[config.mk]
export PLATFORM = ihp-sg13g2
export DESIGN_NAME = seq_comp
export DESIGN_NICKNAME = d
export VERILOG_FILES = /design/src/rtl/seq_comp_pkg.sv /design/src/rtl/seq_comp_chunk.sv /design/src/rtl/seq_comp.sv
export SDC_FILE = /design/constraint.sdc
export NUM_CORES = 1
export LEC_CHECK = 0
export ABC_AREA = 0
export ABC_CLOCK_PERIOD_IN_PS = 2000
export BUFFER_PORTS_ARGS = -buffer_cell sg13g2_buf_4
export CORE_ASPECT_RATIO = 1.1
export CORE_UTILIZATION = 40
export DETAILED_ROUTE_END_ITERATION = 8
export PLACE_DENSITY = 0.62
export REMOVE_ABC_BUFFERS = 1
export SYNTH_ARGS = -nofsm -noshare
export SYNTH_HDL_FRONTEND = slang
export SYNTH_SLANG_ARGS = --single-unit
[constraint.sdc]
create_clock -name clk -period 2 [get_ports clk]
set_input_delay 0.5 -clock clk [delete_from_list [all_inputs] [get_ports clk]]
set_output_delay 0.5 -clock clk [all_outputs]
set_load 0.005 [all_outputs]
[src/rtl/seq_comp_pkg.sv]
// Shared types and default sizing for the sequential magnitude comparator.
package seq_comp_pkg;

  localparam int DEF_WIDTH = 32;
  localparam int DEF_CHUNK = 8;

  typedef enum logic [1:0] {
    IDLE = 2'd0,
    CMP  = 2'd1,
    DONE = 2'd2
  } state_t;

endpackage

[src/rtl/seq_comp_chunk.sv]
// Combinational unsigned compare of one CHUNK-bit slice.
module seq_comp_chunk #(
  parameter int CHUNK = 8
) (
  input  logic [CHUNK-1:0] a,
  input  logic [CHUNK-1:0] b,
  output logic             lt,
  output logic             eq,
  output logic             gt
);

  // Exactly one flag is high for any operand pair.
  always_comb begin
    lt = (a < b);
    eq = (a == b);
    gt = (a > b);
  end

endmodule

[src/rtl/seq_comp.sv]
// Sequential magnitude comparator: walks the operands one CHUNK-bit slice per
// cycle from the MSB end and stops at the first differing slice.
// Optional feature: define SEQ_COMP_MINMAX_EN to add min_o/max_o outputs.
module seq_comp
  import seq_comp_pkg::*;
#(
  parameter int WIDTH = DEF_WIDTH,
  parameter int CHUNK = DEF_CHUNK
) (
  input  logic             clk,
  input  logic             rst_n,
  input  logic             in_valid,
  output logic             in_ready,
  input  logic [WIDTH-1:0] a,
  input  logic [WIDTH-1:0] b,
  input  logic             is_signed,
  output logic             out_valid,
  input  logic             out_ready,
  output logic             lt,
  output logic             eq,
  output logic             gt
`ifdef SEQ_COMP_MINMAX_EN
  ,
  output logic [WIDTH-1:0] min_o,
  output logic [WIDTH-1:0] max_o
`endif
);

  localparam int N  = (CHUNK > 0) ? WIDTH / CHUNK : 1;
  localparam int IW = (N > 1) ? $clog2(N) : 1;

  if (CHUNK < 1) begin : g_bad_chunk
    $error("seq_comp: CHUNK must be at least 1");
  end else if (WIDTH % CHUNK != 0) begin : g_bad_width
    $error("seq_comp: WIDTH must be a multiple of CHUNK");
  end

  state_t            state, state_n;
  logic [WIDTH-1:0]  a_q, b_q;
  logic [IW-1:0]     idx;
  logic              lt_q, eq_q, gt_q;
  logic [CHUNK-1:0]  a_s, b_s;
  logic              c_lt, c_eq, c_gt;
  logic              acc;
  logic [WIDTH-1:0]  msb_in;

  // Flipping the sign bit maps two's-complement order onto unsigned order.
  assign msb_in = WIDTH'(is_signed) << (WIDTH - 1);
  assign acc    = in_valid & in_ready;
  assign a_s    = a_q[idx*CHUNK +: CHUNK];
  assign b_s    = b_q[idx*CHUNK +: CHUNK];

  seq_comp_chunk #(.CHUNK(CHUNK)) u_chunk (
    .a  (a_s),
    .b  (b_s),
    .lt (c_lt),
    .eq (c_eq),
    .gt (c_gt)
  );

  // State register.
  always_ff @(posedge clk or negedge rst_n) begin
    if (!rst_n) state <= IDLE;
    else        state <= state_n;
  end

  // Next-state and handshake outputs.
  always_comb begin
    state_n   = state;
    in_ready  = 1'b0;
    out_valid = 1'b0;
    case (state)
      IDLE: begin
        in_ready = 1'b1;
        if (in_valid) state_n = CMP;
      end
      CMP: begin
        if (!c_eq || idx == '0) state_n = DONE;
      end
      DONE: begin
        out_valid = 1'b1;
        if (out_ready) state_n = IDLE;
      end
      default: state_n = IDLE;
    endcase
  end

  // Operand capture, slice walk and result flags; flags are only ever set
  // while in DONE, so they read 0 whenever out_valid is 0.
  always_ff @(posedge clk or negedge rst_n) begin
    if (!rst_n) begin
      a_q  <= '0;
      b_q  <= '0;
      idx  <= '0;
      lt_q <= 1'b0;
      eq_q <= 1'b0;
      gt_q <= 1'b0;
    end else begin
      case (state)
        IDLE: if (acc) begin
          a_q <= a ^ msb_in;
          b_q <= b ^ msb_in;
          idx <= IW'(N - 1);
        end
        CMP: begin
          if (!c_eq) begin
            lt_q <= c_lt;
            gt_q <= c_gt;
          end else if (idx == '0) begin
            eq_q <= 1'b1;
          end else begin
            idx <= idx - 1'b1;
          end
        end
        DONE: if (out_ready) begin
          lt_q <= 1'b0;
          eq_q <= 1'b0;
          gt_q <= 1'b0;
        end
        default: ;
      endcase
    end
  end

  assign lt = lt_q;
  assign eq = eq_q;
  assign gt = gt_q;

`ifdef SEQ_COMP_MINMAX_EN
  logic             sgn_q;
  logic [WIDTH-1:0] msb_q, a_org, b_org;

  // Signedness kept so the original operands can be recovered.
  always_ff @(posedge clk or negedge rst_n) begin
    if (!rst_n)   sgn_q <= 1'b0;
    else if (acc) sgn_q <= is_signed;
  end

  assign msb_q = WIDTH'(sgn_q) << (WIDTH - 1);
  assign a_org = a_q ^ msb_q;
  assign b_org = b_q ^ msb_q;
  // Equal operands report a for both.
  assign min_o = out_valid ? (gt_q ? b_org : a_org) : '0;
  assign max_o = out_valid ? (gt_q ? a_org : b_org) : '0;
`endif

endmodule

# Word level (Yosys, flattened, before mapping)

Index checks and enable logic that the tools add are counted.

Bits in registers: 71
Input port bits: 69
Output and inout port bits: 5

Add/subtract/negate cells: 1
Order comparisons: 2
Equality and inequality tests: 11
Shift operators: 2
Multiplexer cells: 18
Bitwise logic cells: 3
Reduce and logical (&&, ||, !) cells: 11

Operators with widths:

| operator              | number |
|---|---|
| $shiftx A32 B6 Y8     | 2 |
| $xor A32 B32 Y32      | 2 |
| $ne A2 B2 Y1 const B  | 8 |
| $mux W2               | 6 |
| $eq A8 B8 Y1          | 1 |
| $gt A8 B8 Y1          | 1 |
| $lt A8 B8 Y1          | 1 |
| $reduce_and A4 Y1     | 2 |
| $mux W1               | 7 |
| $pmux W1 S2           | 3 |
| $pmux W2 S3           | 1 |
| $reduce_and A3 Y1     | 2 |
| $logic_not A2 Y1      | 2 |
| $pmux W2 S2           | 1 |
| $reduce_bool A2 Y1    | 2 |
| $eq A2 B1 Y1 const B  | 1 |
| $eq A2 B2 Y1 const B  | 1 |
| $reduce_and A2 Y1     | 1 |
| $sub A2 B1 Y2 const B | 1 |
| $and A1 B1 Y1         | 1 |
| $logic_not A1 Y1      | 1 |
| $logic_or A1 B1 Y1    | 1 |

# Depth between registers and ports, before layout

Depth after elaboration: 6
Depth in mapped cells: 9

# By module

Synthesis repeated with hierarchy kept, for this count alone.

Cell total of the unflattened synthesis: 232
Area total of the unflattened synthesis: 6125.4 um2

Modules (own cells, without submodules):

| module         | times used | cells an instance | area an instance (um2) | seq. area each (um2) |
|---|---|---|---|---|
| seq_comp       | 1          | 200               | 5795.2                 | 3478.2 |
| seq_comp_chunk | 1          | 32                | 330.2                  | 0.0 |

# Worst setup path before layout

OpenSTA, ideal clock, no wires.

Kind: in2reg
Start: in in_valid
End: reg a_q[24]
Arrival time: 1.407 ns
Data required time: 1.878 ns
Setup slack: 0.471 ns
Cell stages on the path: 6
Cells stage by stage: nor2b_1 -> and2_1 -> buf_1 -> buf_1 -> buf_1 -> mux2_1

Word-level cells in the longest chain between the ends: 2

RTL lines:

| element                            | RTL line        | text |
|---|---|---|
| start, declared                    | seq_comp.sv:12  | `input logic in_valid,` |
| $and A1 B1 Y1                      | seq_comp.sv:49  | `assign acc = in_valid & in_ready;` |
| $reduce_and A2 Y1 (no source line) | --              |  |
| end signal, assigned               | seq_comp.sv:101 | `a_q <= a ^ msb_in;` |
| end, declared                      | seq_comp.sv:39  | `logic [WIDTH-1:0] a_q, b_q;` |

No other way between the ends.
A chain may end at the register's enable or synchronous reset.

# Worst setup path in the final report

Start: reg idx[0]
End: reg eq_q, in the netlist eq

Word-level cells in the longest chain between the ends: 4
Elaborated cells on any way between the ends: 7
Those cells by class: eq/ne: 3; shift: 2; reduce/logical: 2

RTL lines:

| element                                | RTL line                       | text |
|---|---|---|
| start, declared                        | seq_comp.sv:40                 | `logic [IW-1:0] idx;` |
| start signal, assigned                 | seq_comp.sv:103                | `idx <= IW'(N - 1);` |
| start signal, assigned                 | seq_comp.sv:112                | `idx <= idx - 1'b1;` |
| $shiftx A32 B6 Y8 (on tied branches)   | seq_comp.sv:50, seq_comp.sv:51 |  |
| $eq A8 B8 Y1                           | seq_comp_chunk.sv:15           | `eq = (a == b);` |
| $ne A2 B2 Y1 (no source line)          | --                             |  |
| $reduce_and A4 Y1 (no source line) (*) | --                             |  |
| end signal, assigned                   | seq_comp.sv:96                 | `eq_q <= 1'b0;` |
| end signal, assigned                   | seq_comp.sv:110                | `eq_q <= 1'b1;` |
| end signal, assigned                   | seq_comp.sv:117                | `eq_q <= 1'b0;` |
| end, declared                          | seq_comp.sv:41                 | `logic lt_q, eq_q, gt_q;` |

Mark *: on every way between the ends. The rest lies on a longest branch, timed or not.

==> impl.org <==
** Clock network
- Buffers inserted to repair hold after CTS numbered 0.
- Buffers added to address setup during post-CTS repair amount to 0.
- Clock tree synthesis selected as its root buffer the cell sg13g2_buf_4.
- For the worst-skew pair, the clock arrives at the later sink with an insertion delay of about 0.33 ns.
- Number of buffers on the longest clock path :: 2
- Inserted Clock Buffers :: 17
- The H-tree was split into 4 levels.
- For this design, the sink count on the clock tree is 71.
- CTS-repair resized insts :: 0
- Clock-pin slew was measured on the worst setup and hold paths at 0.03 ns.
- CTS tree :: done

** Placement
- Post-DP Area :: 7250 um2
- Input and output buffers added on the ports amount to 73.
- Routability-driven placement finished with a final weighted congestion of 0.480.
- Half-perimeter wire length after detailed placement :: between 8 and 9 mm
- Cell Count Post-Placement :: 325

** Flow run
- The tool flagged a number of max-cap violations equal to 0.

** Die
- Die width :: between 150 and 200 um
- The flow inserted 0 tap cells.
- Area of the die :: 25,300 um2
- The die is 165 um tall.
- Core footprint :: 15,100 um2
- Cell row count :: 34
- Starting utilization of the core area :: just over 40%
- 74 I/O pins were placed.

** Power and ir drop
- For this design the static power due to leakage is 0.526 uW.
- Net switching is 20.5% of the power.
- For this design the ratio of total power to cell area is between 700 and 800 nW/um2.
- Combinational power share :: approximately a quarter
- Internal power comes to roughly 4300 uW.
- The worst-case IR drop observed on VDD is around 7.0 mV.
- Registers are responsible for 57.0% of the overall power.
- Clk network pwr share :: 18.4%
- P_sw :: 1120 uW

** Finish
- For this run, the number of standard cells in the final layout without fillers is around 350.
- Post-route cell area :: 7690 um2
- The final layout contains between 400 and 500 nets.
- 0 antenna diodes ended up in the layout.
- After filler insertion, the fill cell instance count of the layout stands at 823.
- The post-route netlist has between 20% and 30% of its cells at a drive strength greater than 1.
- Relative to the synthesized area, the layout overhead comes to 24.8%.
- Util after Layout :: 50.9%

** Route
- Metal4 Wirelength :: 72 um
- Once detail routing completed, the nets flagged for antenna violations numbered 0.
- Dividing the detail-routed via count by the number of cells gives 6.04.
- Wire length on Metal2 :: just under 6 mm
- The routed layout has 2,121 vias.
- Number of iterations in the first detailed-routing pass :: 4
- Total Routed Length :: 10.4 mm
- Average wire per cell in the routed design :: 29.6 um
- 1st-iter DRT viols :: 93
- After detailed routing, the number of remaining DRC violations is 0.
- The routed design uses 4.43 mm of Metal3 wire.

** Logic synthesis
- Syn Area/Cell :: about 26 um2
- Top cells by area in the synthesized netlist :: sg13g2_dfrbpq_1 56%, sg13g2_mux2_1 19%, sg13g2_mux4_1 9.9%
- Of the synthesized area, sequential elements account for a little under three fifths.
- Of the post-synthesis cell area, the dominant cell type holds 56.4%.
- Library cell with the largest summed area after synthesis :: sg13g2_dfrbpq_1
- Gate count of the mapped netlist :: between 200 and 250
- In this run, distinct cell masters in the synthesized netlist total 25.
- In the synthesized netlist the dominant register cell turns out to be sg13g2_dfrbpq_1.
- Register bit total from synthesis :: 71
- Summing every instance area after synthesis gives about 6200 um2.
- For this run, the number of Yosys warnings is 1.
- The most common cell in the synthesized netlist is sg13g2_dfrbpq_1.
- Leading post-synthesis cells by instance count :: 71 x sg13g2_dfrbpq_1, 63 x sg13g2_mux2_1, 16 x sg13g2_mux4_1

** STA
- For the pin with the worst max-slew slack, the measured transition is ~0.23 ns.
- Final setup vio count :: 0
- Setup repair after global routing left no endpoint under its margin.
- Pins over their fanout limit :: 1
- The number of max-slew violations in the final report was 0.
- Headroom to the max-slew limit came out at about nine tenths.
- The number of endpoints with negative hold slack in the final report was 0.
- Clock Skew :: 0.00302 ns
- Min Clock Period, post-route :: 1.63 ns
- Maximum achievable frequency :: a little over 600 MHz
- Final period util :: 81.7%

** Hold path
- Type of the worst min-delay path :: flop to flop
- Along the worst hold path, the cell count comes to 2.

** Critical path
- In this run the critical register-to-register path is launched from idx[0].
- Tracing the worst setup path back leads to its startpoint at idx[0].
- At the worst endpoint, the required time is around 2.2 ns.
- Measured in cells, the most critical reg-to-reg path has a length of 7.
- In this run the worst path has a maximum fanout of 8.
- Crit Path Category :: flop to flop
- Nature of the critical path endpoint :: flop
- Crit path arrival time :: 1.84 ns
- The worst setup path is launched from a flop.
- The most critical setup path has its endpoint at eq.
- Reg-to-Reg End :: eq
- The worst register-to-register path has a setup slack of 0.37 ns.

** Run status
- The final reports fail on fanout limit.
- The run finished, with violations left.

** Global routing
- The first global-routing pass estimated 16.5 mm of wire.
- Global routing consumed, over all layers together, 6.05% of the routing resources.
- Largest net degree at the start of global routing :: 17
- Overflow left after global routing :: 0
- Vias in the first global route :: 2,491
- Number of antenna violations at the first check in global routing :: 0
==> state kept, by name (all words and copies together), names as in the netlist <==
signal	cells
a_q	32
b_q	32
idx	2
state	2
eq	1
gt	1
lt	1
==> critical path: stages (launching register included) <==
cell and delay (ns):
sg13g2_dfrbpq_1 0.21, sg13g2_buf_2 0.22, sg13g2_mux4_1 0.30, sg13g2_xnor2_1 0.10
sg13g2_nand4_1 0.16, sg13g2_or3_1 0.24, sg13g2_or4_1 0.20, sg13g2_a22oi_1 0.07
==> cells in the final DEF (no fill, tap or decap) <==
cell type / instances
sg13g2_and2_1: 4
sg13g2_inv_1: 17
sg13g2_nand3_1: 2
sg13g2_or4_1: 3
sg13g2_dfrbpq_1: 71
sg13g2_nand4_1: 2
sg13g2_nand2b_1: 6
sg13g2_xnor2_1: 7
sg13g2_o21ai_1: 9
sg13g2_nand2b_2: 1
sg13g2_a22oi_1: 1
sg13g2_nor2b_1: 6
sg13g2_buf_2: 5
sg13g2_or3_1: 3
sg13g2_buf_8: 18
sg13g2_mux2_1: 63
sg13g2_nor2_1: 7
sg13g2_buf_1: 22
sg13g2_nor3_1: 5
sg13g2_a21oi_1: 4
sg13g2_nand2_1: 2
sg13g2_buf_4: 74
sg13g2_nor4_1: 1
sg13g2_a221oi_1: 2
sg13g2_mux4_1: 16
==> cell type report <==
cell class,instances,area (um2),area share [%]
Sequential cell,71,3480,45.2
Multi-Input combinational cell,144,2410,31.4
Timing Repair Buffer,102,1310,17.1
Clock buffer,17,392,5.10
Clock inverter,9,49.0,0.637
Inverter,8,43.5,0.566
==> power groups by stage <==
stage / Sequential, uW / Clock, uW / Combinational [uW]
global route: 3190 / 1080 / 1480
finish: 3120 / 1000 / 1340
global placement: 3160 / 0 / 1340
detailed placement: 3140 / 0 / 1360
CTS: 3140 / 1020 / 1360
floorplan: 3010 / 0 / 1100
==> routing by layer <==
layer | share of wire, % | track usage [%] | up-vias
Metal5 | 0.058 | 0 | -
Metal4 | 0.69 | 0 | 2
Metal3 | 43 | 9.34 | 15
Metal2 | 57 | 15.7 | 941
Metal1 | - | - | 1163
==> worst min path at each step <==
stage          slack [ns]  endpoint      start
6_report             0.29        eq         eq
5_1_grt              0.30        eq  out_ready
4_1_cts              0.29        eq         eq
3_5_place_dp         0.28        eq         eq
2_1_floorplan        0.27        eq         eq
3_3_place_gp         0.28        eq         eq
==> through the flow <==
step | hold WS (ns) | power (uW) | setup WS, ns | TNS, ns
after floorplan | 0.271 | 4120 | -0.0924 | -5.74
after global placement | 0.280 | 4500 | 0.386 | 0
after detailed placement | 0.283 | 4500 | 0.362 | 0
after CTS | 0.293 | 5520 | 0.343 | 0
after global routing | 0.297 | 5750 | 0.225 | 0
final | 0.292 | 5460 | 0.366 | 0
==> logic make-up (layout without fill, tap and decap cells) <==
kind of cell / count (synthesis) / in the layout / share of synthesized area, %
multiplexers: 79 / 79 / 28.4
buffers and inverters: 22 / 136 / 4.36
AND/OR/NAND/NOR: 42 / 42 / 6.54
AO/OA/AOI/OAI: 16 / 16 / 2.56
XOR/XNOR: 7 / 7 / 1.65
flip-flops: 71 / 71 / 56.4
Power figures use the tool's default switching activity.
